$ cat src/rtl/gmii_stim_gen.sv
// rtl/gmii_stim_gen.sv - GMII receive-side frame stimulus source with patterns, FCS and error injection
module gmii_stim_gen #(
   parameter int PREAMBLE_LEN = 7,
   parameter int MIN_IFG      = 12,
   parameter int LEN_WIDTH    = 11,
   parameter int MAX_LEN      = 1514,
   parameter bit FCS_ENABLE   = 1'b1
) (
   input  logic                 clk,
   input  logic                 reset_n,
   input  logic                 start,
   input  logic [LEN_WIDTH-1:0] frame_len,
   input  logic [1:0]           mode,
   input  logic [7:0]           seed,
   output logic                 busy,
   output logic                 done,
   output logic [15:0]          frame_count,
   output logic [7:0]           gmii_rxd,
   output logic                 gmii_rx_dv,
   output logic                 gmii_rx_er
);

   // One counter serves every state; it must hold both a payload index and the IFG count.
   localparam int CW = (LEN_WIDTH > 8) ? LEN_WIDTH : 8;
   localparam logic [LEN_WIDTH-1:0] MAX_L = LEN_WIDTH'(MAX_LEN);

   typedef enum logic [2:0] {
      S_IDLE, S_PREAMBLE, S_SFD, S_PAYLOAD, S_FCS, S_IFG
   } state_t;

   state_t               r_state, w_state_nxt;
   logic [CW-1:0]        r_cnt, w_cnt_nxt;
   logic [LEN_WIDTH-1:0] r_len;
   logic [1:0]           r_mode;
   logic [7:0]           r_seed;
   logic [7:0]           r_lfsr;
   logic [31:0]          r_crc;
   logic [7:0]           r_rxd;
   logic                 r_dv, r_er, r_busy, r_done;
   logic [15:0]          r_frame_count;

   logic [LEN_WIDTH-1:0] w_len_clamped;
   logic [7:0]           w_byte, w_rxd, w_fcs_byte;
   logic [31:0]          w_fcs;
   logic                 w_dv, w_er, w_accept, w_last_ifg;

   // Reflected CRC-32 update for one byte, LSB first.
   function automatic logic [31:0] crc_byte(input logic [31:0] c_in, input logic [7:0] d);
      logic [31:0] c;
      c = c_in ^ {24'h0, d};
      for (int k = 0; k < 8; k++) begin
         c = c[0] ? ((c >> 1) ^ 32'hEDB88320) : (c >> 1);
      end
      return c;
   endfunction

   // Length clamp, payload byte selection and FCS byte lane selection.
   always_comb begin
      w_len_clamped = frame_len;
      if (frame_len == '0) begin
         w_len_clamped = LEN_WIDTH'(1);
      end else if (frame_len > MAX_L) begin
         w_len_clamped = MAX_L;
      end
      case (r_mode)
         2'b01:   w_byte = r_seed;
         2'b10:   w_byte = r_lfsr;
         default: w_byte = r_seed + r_cnt[7:0];
      endcase
      w_fcs = ~r_crc;
      case (r_cnt[1:0])
         2'd0:    w_fcs_byte = w_fcs[7:0];
         2'd1:    w_fcs_byte = w_fcs[15:8];
         2'd2:    w_fcs_byte = w_fcs[23:16];
         default: w_fcs_byte = w_fcs[31:24];
      endcase
   end

   // Next-state logic and the line values the current state wants on the next edge.
   always_comb begin
      w_state_nxt = r_state;
      w_cnt_nxt   = r_cnt;
      w_rxd       = 8'h00;
      w_dv        = 1'b0;
      w_er        = 1'b0;
      w_accept    = 1'b0;
      w_last_ifg  = 1'b0;
      case (r_state)
         S_IDLE: begin
            if (start) begin
               w_accept    = 1'b1;
               w_state_nxt = S_PREAMBLE;
               w_cnt_nxt   = '0;
            end
         end
         S_PREAMBLE: begin
            w_rxd = 8'h55;
            w_dv  = 1'b1;
            if (r_cnt == CW'(PREAMBLE_LEN - 1)) begin
               w_state_nxt = S_SFD;
               w_cnt_nxt   = '0;
            end else begin
               w_cnt_nxt = r_cnt + 1'b1;
            end
         end
         S_SFD: begin
            w_rxd       = 8'hD5;
            w_dv        = 1'b1;
            w_state_nxt = S_PAYLOAD;
            w_cnt_nxt   = '0;
         end
         S_PAYLOAD: begin
            w_rxd = w_byte;
            w_dv  = 1'b1;
            w_er  = (r_mode == 2'b11) && (r_cnt == CW'(r_len >> 1));
            if (r_cnt == CW'(r_len) - 1'b1) begin
               w_state_nxt = FCS_ENABLE ? S_FCS : S_IFG;
               w_cnt_nxt   = '0;
            end else begin
               w_cnt_nxt = r_cnt + 1'b1;
            end
         end
         S_FCS: begin
            w_rxd = w_fcs_byte;
            w_dv  = 1'b1;
            if (r_cnt == CW'(3)) begin
               w_state_nxt = S_IFG;
               w_cnt_nxt   = '0;
            end else begin
               w_cnt_nxt = r_cnt + 1'b1;
            end
         end
         S_IFG: begin
            if (r_cnt == CW'(MIN_IFG - 1)) begin
               w_last_ifg  = 1'b1;
               w_state_nxt = S_IDLE;
               w_cnt_nxt   = '0;
            end else begin
               w_cnt_nxt = r_cnt + 1'b1;
            end
         end
         default: begin
            w_state_nxt = S_IDLE;
            w_cnt_nxt   = '0;
         end
      endcase
   end

   // State and counter register.
   always_ff @(posedge clk) begin
      if (!reset_n) begin
         r_state <= S_IDLE;
         r_cnt   <= '0;
      end else begin
         r_state <= w_state_nxt;
         r_cnt   <= w_cnt_nxt;
      end
   end

   // Registered line outputs, status and the completed-frame counter.
   always_ff @(posedge clk) begin
      if (!reset_n) begin
         r_rxd         <= 8'h00;
         r_dv          <= 1'b0;
         r_er          <= 1'b0;
         r_busy        <= 1'b0;
         r_done        <= 1'b0;
         r_frame_count <= 16'h0000;
      end else begin
         r_rxd  <= w_rxd;
         r_dv   <= w_dv;
         r_er   <= w_er;
         r_busy <= (r_state != S_IDLE) || w_accept;
         r_done <= w_last_ifg;
         if (w_last_ifg) begin
            r_frame_count <= r_frame_count + 16'd1;
         end
      end
   end

   // Per-frame context: latched on accept, LFSR and CRC advance once per payload byte.
   always_ff @(posedge clk) begin
      if (w_accept) begin
         r_len  <= w_len_clamped;
         r_mode <= mode;
         r_seed <= seed;
         r_lfsr <= (seed == 8'h00) ? 8'h01 : seed;
         r_crc  <= 32'hFFFFFFFF;
      end else if (r_state == S_PAYLOAD) begin
         r_lfsr <= {r_lfsr[6:0], r_lfsr[7] ^ r_lfsr[5] ^ r_lfsr[4] ^ r_lfsr[3]};
         r_crc  <= crc_byte(r_crc, w_byte);
      end
   end

   assign gmii_rxd    = r_rxd;
   assign gmii_rx_dv  = r_dv;
   assign gmii_rx_er  = r_er;
   assign busy        = r_busy;
   assign done        = r_done;
   assign frame_count = r_frame_count;

endmodule

$ cat config.mk
export PLATFORM = asap7
export DESIGN_NAME = gmii_stim_gen
export DESIGN_NICKNAME = d
export VERILOG_FILES = /design/src/rtl/gmii_stim_gen.sv
export SDC_FILE = /design/constraint.sdc
export NUM_CORES = 1
export LEC_CHECK = 0
export BUFFER_PORTS_ARGS = -buffer_cell BUFx4_ASAP7_75t_R
export CORE_MARGIN = 1.5
export CORE_UTILIZATION = 46
export CORNER = BC
export CTS_CLUSTER_DIAMETER = 10
export DETAILED_ROUTE_END_ITERATION = 6
export PLACE_DENSITY = 0.71
export REMOVE_ABC_BUFFERS = 1
export SLEW_MARGIN = 10
export SYNTH_ARGS = -nofsm -noshare
export SYNTH_HDL_FRONTEND = slang
export SYNTH_SLANG_ARGS = --single-unit
$ cat constraint.sdc
# times in ps, capacitances in fF
create_clock -name clk -period 730 [get_ports clk]
set_clock_uncertainty 10 [all_clocks]
set_input_delay 36.5 -clock clk [delete_from_list [all_inputs] [get_ports clk]]
set_output_delay 36.5 -clock clk [all_outputs]
set_load 5 [all_outputs]
$ cat asap7_excerpts/config.mk
# From asap7/config.mk (excerpt)
# The design's config.mk overrides what is set with ?=.
export DONT_USE_CELLS          = *x1p*_ASAP7* *xp*_ASAP7*
export DONT_USE_CELLS          += SDF* ICG*
export PLACE_DENSITY ?= 0.60
export MIN_ROUTING_LAYER       ?= M2
export MIN_CLK_ROUTING_LAYER   ?= M4
export MAX_ROUTING_LAYER       ?= M7
$ cat asap7_excerpts/tech.lef
# From asap7/lef/asap7_tech_1x_201209.lef (excerpt)
LAYER M1
  TYPE ROUTING ;
  DIRECTION VERTICAL ;
  PITCH 0.036 ;
  WIDTH 0.018 ;
END M1
LAYER M2
  TYPE ROUTING ;
  DIRECTION HORIZONTAL ;
  WIDTH 0.018 ;
  PITCH 0.045 0.036 ;
END M2
LAYER M3
  TYPE ROUTING ;
  DIRECTION VERTICAL ;
  PITCH 0.036 ;
  WIDTH 0.018 ;
END M3
LAYER M4
  TYPE ROUTING ;
  DIRECTION HORIZONTAL ;
  PITCH 0.048 ;
  WIDTH 0.024 ;
END M4
LAYER M5
  TYPE ROUTING ;
  DIRECTION VERTICAL ;
  PITCH 0.048 ;
  WIDTH 0.024 ;
END M5
LAYER M6
  TYPE ROUTING ;
  DIRECTION HORIZONTAL ;
  PITCH 0.064 ;
  WIDTH 0.032 ;
END M6
LAYER M7
  TYPE ROUTING ;
  DIRECTION VERTICAL ;
  PITCH 0.064 ;
  WIDTH 0.032 ;
  TYPE ROUTING ;
  DIRECTION VERTICAL ;
END M7
# From asap7/lef/asap7sc7p5t_28_R_1x_220121a.lef (excerpt)
SITE asap7sc7p5t
  CLASS CORE ;
  SIZE 0.054 BY 0.270 ;
END asap7sc7p5t
$ cat asap7_excerpts/setRC.tcl
# From asap7/setRC.tcl (excerpt)
# Resistance in kohm and capacitance in fF, per um of wire. Final timing uses extracted values instead.
set_layer_rc -layer M2 -resistance 4.62311E-02 -capacitance 1.84542E-01
set_layer_rc -layer M3 -resistance 3.63251E-02 -capacitance 1.53955E-01
set_layer_rc -layer M4 -resistance 2.03083E-02 -capacitance 1.89434E-01
set_layer_rc -layer M5 -resistance 1.93005E-02 -capacitance 1.71593E-01
set_layer_rc -layer M6 -resistance 1.18619E-02 -capacitance 1.76146E-01
set_layer_rc -layer M7 -resistance 1.25311E-02 -capacitance 1.47030E-01
set_wire_rc -signal -resistance 3.23151E-02 -capacitance 1.73323E-01
set_wire_rc -clock -resistance 5.13971E-02 -capacitance 1.44549E-01
$ cat asap7_excerpts/cells.lib
/* Excerpt of the cell library that the flow read, with its values unchanged. Cells: for some kinds
   of gate, the type with the most total area after synthesis (run 1). Some cells of the worst setup
   path after layout (run 1) are included. Some of that path's arcs have their delay table, with
   only the index points near the path's slews and loads. Of an arc's conditions, only those that
   set its delay on the path are kept. All files have the units and conditions of the first. Other
   cells, attributes and tables are omitted. */
/* asap7/lib/NLDM/asap7sc7p5t_AO_RVT_FF_nldm_211120.lib.gz */
library (asap7sc7p5t_AO_RVT_FF_nldm_211120) {
  delay_model : table_lookup;
  capacitive_load_unit (1,ff);
  leakage_power_unit : "1pW";
  time_unit : "1ps";
  voltage_unit : "1V";
  input_threshold_pct_fall : 50;
  input_threshold_pct_rise : 50;
  nom_temperature : 0;
  nom_voltage : 0.77;
  output_threshold_pct_fall : 50;
  output_threshold_pct_rise : 50;
  slew_lower_threshold_pct_fall : 10;
  slew_lower_threshold_pct_rise : 10;
  slew_upper_threshold_pct_fall : 90;
  slew_upper_threshold_pct_rise : 90;
  operating_conditions (PVT_0P77V_0C) {
    process : 1;
    temperature : 0;
    voltage : 0.77;
  }
  lu_table_template (delay_template_7x7_x1) {
    variable_1 : input_net_transition;
    variable_2 : total_output_net_capacitance;
  }
  cell (AOI21x1_ASAP7_75t_R) {
    area : 0.11664;
    pin (Y) {
      direction : output;
      function : "(!A1 * !B) + (!A2 * !B)";
      timing () {
        related_pin : "A2";
        timing_sense : negative_unate;
        timing_type : combinational;
        cell_rise (delay_template_7x7_x1) {
          index_1 ("5, 10, 20");
          index_2 ("0.72, 1.44");
          values ( \
            "7.57595, 9.43794", \
            "8.77546, 10.6628", \
            "10.5845, 12.7651" \
          );
        }
      }
    }
    pin (A1) {
      direction : input;
      capacitance : 1.23979;
    }
    pin (A2) {
      direction : input;
      capacitance : 1.08977;
    }
    pin (B) {
      direction : input;
      capacitance : 1.24162;
    }
  }
}
/* asap7/lib/NLDM/asap7sc7p5t_OA_RVT_FF_nldm_211120.lib.gz */
library (asap7sc7p5t_OA_RVT_FF_nldm_211120) {
  lu_table_template (delay_template_7x7_x1) {
    variable_1 : input_net_transition;
    variable_2 : total_output_net_capacitance;
  }
  cell (OA31x2_ASAP7_75t_R) {
    area : 0.2187;
    pin (Y) {
      direction : output;
      function : "(A1 * B1) + (A2 * B1) + (A3 * B1)";
      timing () {
        related_pin : "A2";
        timing_sense : positive_unate;
        timing_type : combinational;
        cell_fall (delay_template_7x7_x1) {
          index_1 ("5, 10, 20, 40");
          index_2 ("1.44, 2.88");
          values ( \
            "16.9133, 19.444", \
            "18.0389, 20.5606", \
            "20.169, 22.7025", \
            "23.3305, 25.9597" \
          );
        }
      }
    }
    pin (A1) {
      direction : input;
      capacitance : 0.976859;
    }
    pin (A2) {
      direction : input;
      capacitance : 0.981166;
    }
    pin (A3) {
      direction : input;
      capacitance : 1.15869;
    }
    pin (B1) {
      direction : input;
      capacitance : 0.556164;
    }
  }
}
/* asap7/lib/NLDM/asap7sc7p5t_SIMPLE_RVT_FF_nldm_211120.lib.gz */
library (asap7sc7p5t_SIMPLE_RVT_FF_nldm_250407) {
  lu_table_template (delay_template_7x7) {
    variable_1 : input_net_transition;
    variable_2 : total_output_net_capacitance;
  }
  cell (AND3x1_ASAP7_75t_R) {
    area : 0.08748;
    cell_leakage_power : 64.4823;
    leakage_power () {
      value : 64.4823;
    }
    pin (Y) {
      direction : output;
      function : "(A * B * C)";
    }
    pin (A) {
      direction : input;
      capacitance : 0.653322;
    }
    pin (B) {
      direction : input;
      capacitance : 0.612447;
    }
    pin (C) {
      direction : input;
      capacitance : 0.645417;
    }
  }
  cell (MAJx2_ASAP7_75t_R) {
    area : 0.13122;
    pin (Y) {
      direction : output;
      function : "(A * B) + (A * C) + (B * C)";
      timing () {
        related_pin : "C";
        timing_sense : positive_unate;
        timing_type : combinational;
        when : "(!A * B)";
        cell_fall (delay_template_7x7) {
          index_1 ("20, 40");
          index_2 ("1.44, 2.88, 5.76");
          values ( \
            "23.2751, 25.8125, 30.0167", \
            "27.2151, 29.8201, 34.1" \
          );
        }
      }
    }
    pin (A) {
      direction : input;
      capacitance : 0.660089;
    }
    pin (B) {
      direction : input;
      capacitance : 1.2507;
    }
    pin (C) {
      direction : input;
      capacitance : 1.07706;
    }
  }
  cell (XNOR2x2_ASAP7_75t_R) {
    area : 0.16038;
    cell_leakage_power : 154.365;
    leakage_power () {
      value : 154.365;
    }
    pin (Y) {
      direction : output;
      function : "(A * B) + (!A * !B)";
    }
    pin (A) {
      direction : input;
      capacitance : 1.08224;
    }
    pin (B) {
      direction : input;
      capacitance : 1.01434;
    }
  }
  cell (XOR2x2_ASAP7_75t_R) {
    area : 0.16038;
    pin (Y) {
      direction : output;
      function : "(A * !B) + (!A * B)";
      timing () {
        related_pin : "B";
        timing_sense : positive_unate;
        timing_type : combinational;
        when : "!A";
        cell_fall (delay_template_7x7) {
          index_1 ("20, 40");
          index_2 ("1.44, 2.88");
          values ( \
            "22.293, 24.8665", \
            "26.215, 28.8467" \
          );
        }
      }
    }
    pin (A) {
      direction : input;
      capacitance : 0.995826;
    }
    pin (B) {
      direction : input;
      capacitance : 1.08174;
    }
  }
}
/* asap7/lib/NLDM/asap7sc7p5t_SEQ_RVT_FF_nldm_220123.lib */
library (asap7sc7p5t_SEQ_RVT_FF_nldm_220123) {
  lu_table_template (delay_template_7x7) {
    variable_1 : input_net_transition;
    variable_2 : total_output_net_capacitance;
  }
  cell (DFFHQNx1_ASAP7_75t_R) {
    area : 0.2916;
    leakage_power () {
      value : 150.698;
    }
    pin (QN) {
      direction : output;
      function : "IQN";
      timing () {
        related_pin : "CLK";
        timing_sense : non_unate;
        timing_type : rising_edge;
        cell_fall (delay_template_7x7) {
          index_1 ("20, 40");
          index_2 ("11.52, 23.04, 46.08");
          values ( \
            "69.46, 96.7046, 150.123", \
            "73.3693, 100.627, 154.045" \
          );
        }
      }
    }
    pin (CLK) {
      direction : input;
      capacitance : 0.52201;
    }
    pin (D) {
      direction : input;
      capacitance : 0.62135;
    }
    ff (IQN,IQNN) {
      clocked_on : "CLK";
      next_state : "!D";
    }
  }
}
# Yosys cells after proc, flatten, opt, wreduce, memory -nomap -nowiden
# Index checks and enable logic that the tools add are counted.
# op_classes
shift,0
addsub,4
eq_ne,20
reduce_logical,12
mul,0
n_bitwise,13
div,0
mux,32
magnitude_cmp,1
# ops
cell,count
$mux W32,8
$not A13 Y14,8
$mux W11,6
$pmux W11 S5,1
$not A32 Y32,1
$pmux W8 S4,1
$xor A32 B8 Y32,1
$mux W8,3
$pmux W8 S3,1
$pmux W3 S6,1
$add A16 B1 Y16 const B,1
$pmux W8 S2,1
$mux W3,5
$add A11 B1 Y11 const B,1
$eq A11 B10 Y1,1
$eq A11 B11 Y1,1
$eq A11 B2 Y1 const B,1
$eq A11 B3 Y1 const B,1
$eq A11 B4 Y1 const B,1
$gt A11 B11 Y1 const B,1
$logic_not A11 Y1,1
$sub A11 B1 Y11 const B,1
$ne A2 B2 Y1 const B,5
$add A8 B8 Y8,1
other kinds (18),29
# word_totals
memories,0
in_bits,24
mem_bits_rw,0
romBits,0
latch_bits,0
register_bits,103
word_cells,96

# Depth between registers and ports, before layout
# Gate-level depths: netlist (run 1).
# depth
depth_word,19
depth_mapped,14

# Worst setup path after synthesis (run 1)
# Ideal clock, no wire load.
# synth_path
kind,register to register
startpoint,register r_cnt[1]
endpoint,register r_crc[26]
setup_slack_ps,340.5
path_stages_with_launch,15
arrival_time_ps,367.7
period_less_slack_ps,389.5
setup_time_ps,11.7
required_ps,708.3
cell_sequence,DFFHQNx1 > BUFx2 > INVx1 > FAx1 > MAJx2 > OA221x2 > OA21x2 > OA31x2 > OA211x2 > OR2x2 > BUFx3 > AND4x1 > OR4x1 > XOR2x2 > AOI21x1
# synth_between
elab_chain_len,15
elab_cells_between_ends,17
# synth_lines
element,line_no,rtl
start: declaration,32,"logic [CW-1:0] r_cnt, w_cnt_nxt;"
start signal: assignment,156,r_cnt <= w_cnt_nxt;
$add A8 B8 Y8 (*),68,default: w_byte = r_seed + r_cnt[7:0];
$pmux W8 S2 (*),65,case (r_mode)
$xor A32 B8 Y32 (*),50,"c = c_in ^ {24'h0, d};"
$mux W32 (*) (3 in series),52,c = c[0] ? ((c >> 1) ^ 32'hEDB88320) : (c >> 1);
$not A13 Y14 (no line),n/a,
$mux W32 (*),52,
$not A13 Y14 (no line),n/a,
$mux W32 (*) (2 in series),52,
$not A13 Y14 (no line),n/a,
$mux W32 (*),52,
$not A13 Y14 (no line),n/a,
$mux W32 (*),52,
end signal: assignment,191,"r_crc <= crc_byte(r_crc, w_byte);"
end: declaration,37,logic [31:0] r_crc;
# Every way passes the cells marked *; elsewhere a longest branch is shown, timed or not.
# A chain may end at the register's enable or synchronous reset.

# Final worst setup path (run 1)
# Same ends and word-level chain as after synthesis.

# The excerpt's cells in the synthesized netlist (run 1)
# synth_cell_usage
cell_type,count,total_area_um2
DFFHQNx1,103,30.035
XNOR2x2,71,11.387
AND3x1,61,5.336
XOR2x2,26,4.170
AOI21x1,19,2.216
OA31x2,3,0.656
MAJx2,2,0.262
other types (40),474,44.848
total,759,98.911

# Worst setup path after layout (run 1), arc by arc
# Loads are pin plus wire capacitance. Wire resistance can move a delay away from a plain table lookup.
# layout_path_start
kind,register to register
launch_clk_at_ps,51.8
# layout_arcs
cell_type,arc,edge_in_out,input_wire_delay_ps,input_transition_ps,fanout,load_fF,cell_delay_ps
DFFHQNx1,CLK to QN,rise to fall,0.0,25.2,25,22.24,92.8
INVx1,A to Y,fall to rise,3.6,126.2,9,9.45,63.0
FAx1,A to CON,rise to fall,1.4,87.9,2,2.13,29.3
MAJx2,C to Y,fall to fall,0.1,39.9,4,4.34,31.9
OA221x2,B2 to Y,fall to fall,0.2,18.3,2,2.16,27.9
OA21x2,A1 to Y,fall to fall,0.2,13.2,2,2.21,20.0
OA31x2,A2 to Y,fall to fall,0.2,10.2,3,2.62,20.0
OA211x2,C to Y,fall to fall,0.3,13.0,1,0.65,28.1
OR2x2,B to Y,fall to fall,0.1,9.1,10,11.47,29.4
AND4x1,B to Y,fall to fall,3.5,36.8,1,0.85,18.8
OR4x1,D to Y,fall to fall,0.1,7.4,2,3.02,33.7
XOR2x2,B to Y,fall to fall,0.2,22.0,1,1.21,22.3
AOI21x1,A2 to Y,fall to rise,0.1,8.0,1,0.74,8.3
# layout_path_end
arrival_time_ps,487.2
required_ps,761.4
setup_slack_ps,274.2

==> qor.yml, run 1 <==
fmax_mhz: 2190
htreeDepth: 3
yosysSeqAreaShare_pct: 30.4
vias_per_cell: 7.54
dp.final_hpwl_um: 1480
first_pass_iters: 4
max_cap_viol_count: 0
synth_seq_cells: 103
fillers: 1056
grt_usage_pct: 7.80
worst_pin_slew_ps: 197
final_util_pct: 51.6
clockRootBuffer: "BUFx4"
first_iter_violations: 122
cts_tree: "done"
cp-start-kind: "flop"
hp-class: "input pin to flop"
fin_crit_ps: 456
setup_viol: 0
status: "finished, final reports clean"
clock_latency_ps: 52
numPortBuffers: 51
fp.dieW_um: 17.7
rows: 53
synth.distinct_cells: 47
whs_ps: 2.94
yosys_most_used_dff: "DFFHQNx1"
cp_max_fo: 25
synth_warnings: 1
final_nets: 822
wl_per_cell_um: 2.20
finalHoldViolCount: 0
die_y_um: 17.7
gr-total-overflow: 0
syn2layout_area_growth_pct: 9.26
ios: 52
drc: 0
clockBufferDepth: 2
dr_wl_m4_um: 174
drive_gt1_share_pct: 38.8
synth_area_um2: 98.9
wl_m3_um: 958
multi_input_area_um2: 62.5
avgSynthCellArea_um2: 0.130
clkTransAtPathRegs_ps: 25
crit_required_ps: 761
rsz0062_at_grt: "false"
cp-end-kind: "flop"
finalSetupTns_ps: 0
register_area_um2: 30.0
dieArea_um2: 312
worstPathArrival_ps: 487
grt_max_degree: 34
finalMaxSlewViolations: 0
final_antenna_net_count: 0
clock_sinks: 103
async_flop_share_pct: 0
maxSlewHeadroom_pct: 38.5
initial_core_util_pct: 47.2
post-route-period-util_pct: 62.4
grt_pass1_vias: 6107
coreArea_um2: 209
wl_m2_um: 828
cts_resized: 0
grt_pass1_wl_um: 3130
post-cts-setup-buffer-count: 0
gp_congestion: 0.583
synth_cells: 759
wl_um: 2000
via_count: 6845
diodes: 0
numCtsBuffers: 9
crit_type: "flop to flop"
-- registers in the layout, indices dropped and copies added, names as in the netlist --
signal and flops:
done 1, gmii_rx_er 1, busy 1, r_len 11, gmii_rx_dv 1, gmii_rxd 8
frame_count 16, r_state 3, r_mode 2, r_lfsr 8, r_crc 32, r_cnt 11
r_seed 8
-- critical path, stage by stage (launching register included) --
cell,delay (ps)
DFFHQNx1,93
INVx1,63
FAx1,29
MAJx2,32
OA221x2,28
OA21x2,20
OA31x2,20
OA211x2,28
OR2x2,29
AND4x1,19
OR4x1,34
XOR2x2,22
AOI21x1,8
-- routing by layer --
layer	vias up	track usage (%)	part of all wire, %
M1	2695	-	-
M2	3783	19.2	41
M3	335	15.2	48
M4	32	1.89	8.7
M5	0	1.52	1.9
M6	0	0	0
M7	-	0	0
-- cell usage after synthesis, types with 3 or more instances --
library cell,n,area [um^2]
AND2x2,37,3.24
AND3x1,61,5.34
AND4x1,10,1.02
AND5x1,4,0.467
AO21x1,53,4.64
AO221x1,3,0.437
AO22x1,5,0.656
AO32x1,11,1.28
AOI211x1,10,1.75
AOI21x1,19,2.22
AOI22x1,10,1.46
BUFx2,31,2.26
BUFx3,8,0.700
DFFHQNx1,103,30.0
INVx1,70,3.06
NAND2x1,36,3.15
NAND3x1,3,0.481
NOR2x1,22,1.92
NOR3x1,5,0.802
OA211x2,23,2.68
OA21x2,27,2.76
OA22x2,8,1.17
OA31x2,3,0.656
OAI21x1,11,1.28
OR2x2,12,1.05
OR3x1,35,3.06
OR4x1,9,0.919
OR4x2,3,0.350
OR5x1,3,0.350
XNOR2x1,6,1.05
XNOR2x2,71,11.4
XOR2x2,26,4.17
-- layout by cell type (no fill, tap or decap), drive strengths merged, types with 5 or more instances in the layout --
cell	instances
AOI21	19
XNOR2	77
NAND2	36
OA21	27
BUF	81
AO22	5
AOI22	10
AND4	10
OA22	8
AND3	63
XOR2	26
OAI21	11
NOR2	22
AND2	37
OR2	14
INV	75
AO32	11
DFFHQN	103
AO21	53
NOR3	5
AOI211	10
OR4	12
OA211	23
OR3	39
-- cell families after synthesis --
family	count (synthesis)	share of synthesized area, %
XOR/XNOR	103	16.8
buffers and inverters	113	6.47
flip-flops	103	30.4
AO/OA/AOI/OAI	189	22.5
adder cells (fa/ha/maj)	3	0.472
AND/OR/NAND/NOR	248	23.4
-- path summary, 6_finish.rpt --
path	start	to	slack (ps)	cells past startpoint
setup / recovery	r_cnt[1]	r_crc[26]	274	12
hold / removal	frame_len[5]	r_len[5]	3	3
setup reg to reg	r_cnt[1]	r_crc[26]	274	12
hold reg to reg	r_crc[17]	r_crc[17]	31	1
-- final cells by class --
type / instances / area share [%]
multi-input cells: 543 / 57.8
flip-flops and latches: 103 / 27.8
repair buffers: 68 / 5.98
inverters: 72 / 2.94
well taps: 106 / 2.86
clock buffers: 13 / 2.28
clock inverters: 3 / 0.337
-- stage by stage --
| stage | worst slack, ps | area [um^2] | cells |
|---|---|---|---|
| finish | 274 | 108 | 908 |
| global route | 262 | 108 | 908 |
| CTS | 276 | 108 | 907 |
| detailed placement | 277 | 104 | 876 |
| global placement | 283 | 104 | 876 |
| floorplan | 317 | 95.7 | 718 |
-- timing repair --
item,4_1_cts,5_1_grt
hold endpoints to repair,15,1
hold buffers,15,1
setup endpoints to repair,0,0
Power of run 1 is left out: the tool's default activity adds up to more than one toggle a clock period on the data nets, which glitch-free logic cannot reach.
==> run 2, diff against run 1 <==
- clock period: 730 -> 452 ps (I/O delays scaled with it)
==> run 2 against run 1 <==
Cell count increased by 4.4%. First-iteration DRC count increased by 22%. Largest cell class unchanged. Global-route usage increased by 0.26 points. Sequential cell count is the same. Critical path depth stayed put. Sequential share of layout area decreased by 0.73 points. Design area is 2.7% higher. Critical path type unchanged.
==> qor.yml, run 2 (synthesized netlist as in run 1, its figures left out) <==
status: "finished, final reports clean"
fp.dieW_um: 17.7  # unchanged
largest_register_ffs: 32  # unchanged
numCtsBuffers: 9  # unchanged
clockRootBuffer: "BUFx4"
fillers: 1068  # +1.1%
first_pass_iters: 4  # unchanged
cp-start-kind: "flop"
ios: 52  # unchanged
clockBufferDepth: 2  # unchanged
grt_usage_pct: 8.06  # +0.26 points
path_cells: "NOR2x1 -> FAx1 -> MAJx2 -> OA221x2 -> OA21x2 -> OA31x2 -> OA211x2 -> OR2x2 -> XNOR2x2 -> XNOR2x1 -> XOR2x2 -> AOI22x1"
setup_viol: 0  # unchanged
layout_common_cells: "DFFHQNx1 (103), XNOR2x2 (71), INVx1 (70)"
largest_register: "r_crc"
gr-total-overflow: 0  # unchanged
crit_type: "flop to flop"
dr_wl_m4_um: 166  # -4.6%
wl_m3_um: 981  # +2.4%
wl_per_cell_um: 2.17  # -1.5%
cts_resized: 0  # unchanged
finalSetupTns_ps: 0  # unchanged
drc: 0  # unchanged
max_cap_viol_count: 0  # unchanged
fmax_mhz: 2690  # +23%
dp.final_hpwl_um: 1510  # +1.7%
drive_gt1_share_pct: 41.7  # +2.9 points
worstPathArrival_ps: 400  # -87 ps
slowest_stage: "DFFHQNx1"
numPortBuffers: 51  # unchanged
maxSlewHeadroom_pct: 43.4  # +4.9 points
first_iter_violations: 149  # +22%
grt_pass1_vias: 6320  # +3.5%
coreArea_um2: 209  # unchanged
grt_max_degree: 33  # -2.9%
critPathTopFamily: "compound AO/OA/AOI/OAI gates"
wl_m2_um: 862  # +4.1%
wl_um: 2060  # +2.8%
clkTransAtPathRegs_ps: 26  # about the same
cts_tree: "done"
die_y_um: 17.7  # unchanged
worst-path-buf-inv: 0  # -1
syn2layout_area_growth_pct: 12.2
cp_max_fo: 10  # -60%
clock_latency_ps: 53  # about the same
initial_core_util_pct: 47.2  # unchanged
gp_congestion: 0.584  # +0.12%
post-route-period-util_pct: 82.2  # +20 points
finalHoldViolCount: 0  # unchanged
cp-end-kind: "flop"
worst_pin_slew_ps: 181  # -15.8 ps
final_antenna_net_count: 0  # unchanged
max_stage_delay_ps: 58  # -35 ps
final_nets: 862  # +4.9%
grt_pass1_wl_um: 3220  # +2.8%
diodes: 0  # unchanged
crit_required_ps: 480  # -281 ps
final_common_cell: "DFFHQNx1"
fin_crit_ps: 372  # -84.2 ps
via_count: 7067  # +3.2%
rsz0062_at_grt: "false"
clock_sinks: 103  # unchanged
finalMaxSlewViolations: 0  # unchanged
hp-class: "input pin to flop"
htreeDepth: 3  # unchanged
dieArea_um2: 312  # unchanged
rows: 53  # unchanged
vias_per_cell: 7.45  # -1.1%
[run 2: cell count changes in the layout (fill, tap and decap cells not counted), sizes merged]
cell and delta:
BUF +39, CKINVDC +1
[run 2: cell type report]
cell class	instances	area, um^2	share of cell area, %
tap	106	3.09	2.78
sequential	103	30.0	27.1
multi-input combinational	543	62.5	56.3
clock inverter	4	0.656	0.591
clock buffer	12	2.03	1.83
timing repair buffer	108	9.54	8.59
inverter	72	3.18	2.86
[run 2: repair_timing]
| item | 4_1_cts | 5_1_grt |
|---|---|---|
| setup buffers | 0 | 0 |
| endpoints found under the setup margin | 0 | 0 |
| hold endpoints to repair | 56 | 0 |
| hold buffers | 49 | 0 |
[run 2: metal layers]
metal / vias to the layer above / global-route usage, % / part of all wire (%)
M7: - / 0 / 0
M6: 0 / 0 / 0
M5: 2 / 1.88 / 2.1
M4: 41 / 1.45 / 8.1
M3: 395 / 15.9 / 48
M2: 3853 / 19.8 / 42
M1: 2776 / - / -
[run 2: path summary, 6_finish.rpt]
check                                from   endpoint  slack, ps  depth (start not counted)
worst max-delay path            r_seed[0]  r_crc[23]         80                         12
worst min-delay path              seed[0]  r_lfsr[0]        0.8                          5
worst max register to register  r_seed[0]  r_crc[23]         80                         12
worst min register to register  r_crc[17]  r_crc[17]         30                          1
[run 2: tightest hold or removal path, cell delays in order]
cell and delay (ps):
BUFx2 10, BUFx4 17, INVx1 5, AO32x1 16, AOI21x1 6
[run 2: metrics by stage]
stage | setup slack (ps) | util, % | instances | hold WS (ps) | cell area (um^2)
finish | 80.4 | 53.0 | 948 | 0.751 | 111
global route | 72.4 | 53.0 | 948 | 0.0213 | 111
CTS | 84.4 | 53.0 | 948 | 0.0329 | 111
detailed placement | 86.7 | 50.0 | 883 | 28.8 | 105
global placement | 89.6 | 50.0 | 883 | 28.6 | 105
floorplan | 38.5 | - | 718 | 12.1 | 95.7
Power of run 2 is left out for the same reason.
==> run 3, diff against run 2 <==
- PLACE_DENSITY: 0.71 -> 0.74
- clock period: 452 -> 330 ps (I/O delays scaled with it)
==> run 3 against run 2 <==
The flow now finishes with violations (setup timing). Largest cell class unchanged. First-iteration DRC count down 13%. Count of clock-buffer cells in the layout stayed put. Critical path depth rose by 1. Hold slack better by 3.1 ps. Fmax up 11%. Cell count is 9.0% higher. Worst setup slack lost 85 ps. Via count up 4.8%. Sequential share of layout area shrank 1.6 points. Routed wire length is 3.9% higher.
==> qor.yml, run 3 (synthesized netlist as in run 1, its figures left out) <==
status: "complete, but fails checks"
violations: "setup timing"
post-route-worst-setup-slack_ps: -4.10  # -84.5 ps
via_count: 7404  # +4.8%
crit_required_ps: 358  # -122 ps
clockRootBuffer: "BUFx4"
place_inst: 946  # +7.1%
fin_crit_ps: 334  # -37.5 ps
htreeDepth: 3  # unchanged
final_common_cell: "DFFHQNx1"
gr-total-overflow: 0  # unchanged
largest_register_ffs: 32  # unchanged
gp_congestion: 0.569  # -2.6%
clock_latency_ps: 52  # about the same
drive_gt1_share_pct: 47.1  # +5.5 points
wl_m2_um: 896  # +3.9%
maxSlewHeadroom_pct: 52.7  # +9.3 points
layout_common_cells: "DFFHQNx1 (103), BUFx3 (73), XNOR2x2 (71)"
dr_wl_m4_um: 172  # +3.6%
dp.final_hpwl_um: 1590  # +5.3%
initial_core_util_pct: 47.2  # unchanged
numCtsBuffers: 9  # unchanged
grt_max_degree: 33  # unchanged
hold_path.startpoint: "seed[6]"
fin_cells: 1033  # +9.0%
cp-start-kind: "flop"
numPortBuffers: 51  # unchanged
final_util_pct: 56.4  # +3.4 points
die_y_um: 17.7  # unchanged
finalMaxSlewViolations: 0  # unchanged
first_pass_iters: 4  # unchanged
clkTransAtPathRegs_ps: 24  # -2 ps
r2r-start: "r_cnt[0]"
worstPathArrival_ps: 362  # -38 ps
fmax_mhz: 2990  # +11%
rows: 53  # unchanged
max_cap_viol_count: 0  # unchanged
fillers: 1036  # -3.0%
startpoint: "r_cnt[0]"
cts_tree: "done"
fp.dieW_um: 17.7  # unchanged
grt_pass1_wl_um: 3310  # +3.0%
hp-class: "input pin to flop"
syn2layout_area_growth_pct: 19.4
diodes: 0  # unchanged
rrSetupSlack_ps: -4  # -85 ps
crit_type: "flop to flop"
post-route-period-util_pct: 101  # +19 points
clock_sinks: 103  # unchanged
register_area_um2: 30.0  # unchanged
final_antenna_net_count: 0  # unchanged
first_iter_violations: 130  # -13%
multi_input_area_um2: 62.6  # +0.14%
wl_per_cell_um: 2.07  # -4.6%
clockBufferDepth: 2  # unchanged
wl_m3_um: 1010  # +2.4%
finalHoldViolCount: 0  # unchanged
ios: 52  # unchanged
wl_um: 2140  # +3.9%
rsz0062_at_grt: "true"
largest_register: "r_crc"
grt_usage_pct: 8.37  # +0.31 points
coreArea_um2: 209  # unchanged
worst_pin_slew_ps: 151  # -29.6 ps
grt_pass1_vias: 6666  # +5.5%
setup_viol: 3  # +3
vias_per_cell: 7.17  # -3.9%
cp-end-kind: "flop"
dieArea_um2: 312  # unchanged
dr.max_layer_used: "M6"
final_nets: 947  # +9.9%
cp_max_fo: 3  # -7
drc: 0  # unchanged
## run 3: changes by cell type in the layout (fill, tap and decap cells not counted), moves of 2 or more
cell,before,now
BUFx2,49,64
BUFx3,7,73
BUFx4f,0,3
BUFx6f,1,3
INVx3,0,2
## run 3: area by class of cell
cell class	instances	area share, %
Tap cell	106	2.62
Clock buffer	12	1.44
Clock inverter	4	0.494
Timing Repair Buffer	193	14.3
Sequential cell	103	25.4
Inverter	72	2.70
Multi-Input combinational cell	543	53.0
## run 3: path summary, 6_finish.rpt
kind | to | cells after the start
worst min-delay path | r_lfsr[0] | 5
worst max register to register | r_crc[4] | 13
worst min register to register | r_crc[17] | 1
worst max-delay path | r_crc[4] | 13
## run 3: metal layers
layer / track usage [%] / vias up
M6: 0 / 0
M7: 0 / -
M4: 1.41 / 40
M3: 16.4 / 371
M2: 20.5 / 4043
M1: - / 2945
M5: 2.43 / 5
## run 3: per-stage QoR
step / worst slack, ps / setup TNS [ps] / instance area, um^2 / hold WS [ps]
2_1_floorplan: -83.5 / -1427 / 95.7 / 5.96
3_3_place_gp: 2.56 / 0 / 110 / 27.9
3_5_place_dp: -0.691 / -0.691 / 110 / 28.2
4_1_cts: -1.26 / -1.32 / 118 / 2.09
5_1_grt: -7.99 / -39.1 / 118 / 1.46
6_report: -4.10 / -9.15 / 118 / 3.81
## run 3: timing repair
item / 4_1_cts / 5_1_grt
endpoints found under the setup margin: 2 / 12
gates cloned: 0 / 0
pin swaps: 1 / 5
gates resized for setup: 2 / 4
hold buffers: 64 / 0
endpoints found under the hold margin: 56 / 0
setup buffers: 2 / 5
## run 3: critical path: stages (launching register included)
cell and delay (ps):
DFFHQNx1 43, NOR2x1 15, FAx1 26, BUFx3 19, XNOR2x2 26, OA21x2 17
OA22x2 21, BUFx3 15, XOR2x2 25, AO21x1 17, AND2x2 19, XOR2x2 28
XNOR2x2 26, AOI21x1 8
Power of run 3 is left out for the same reason.
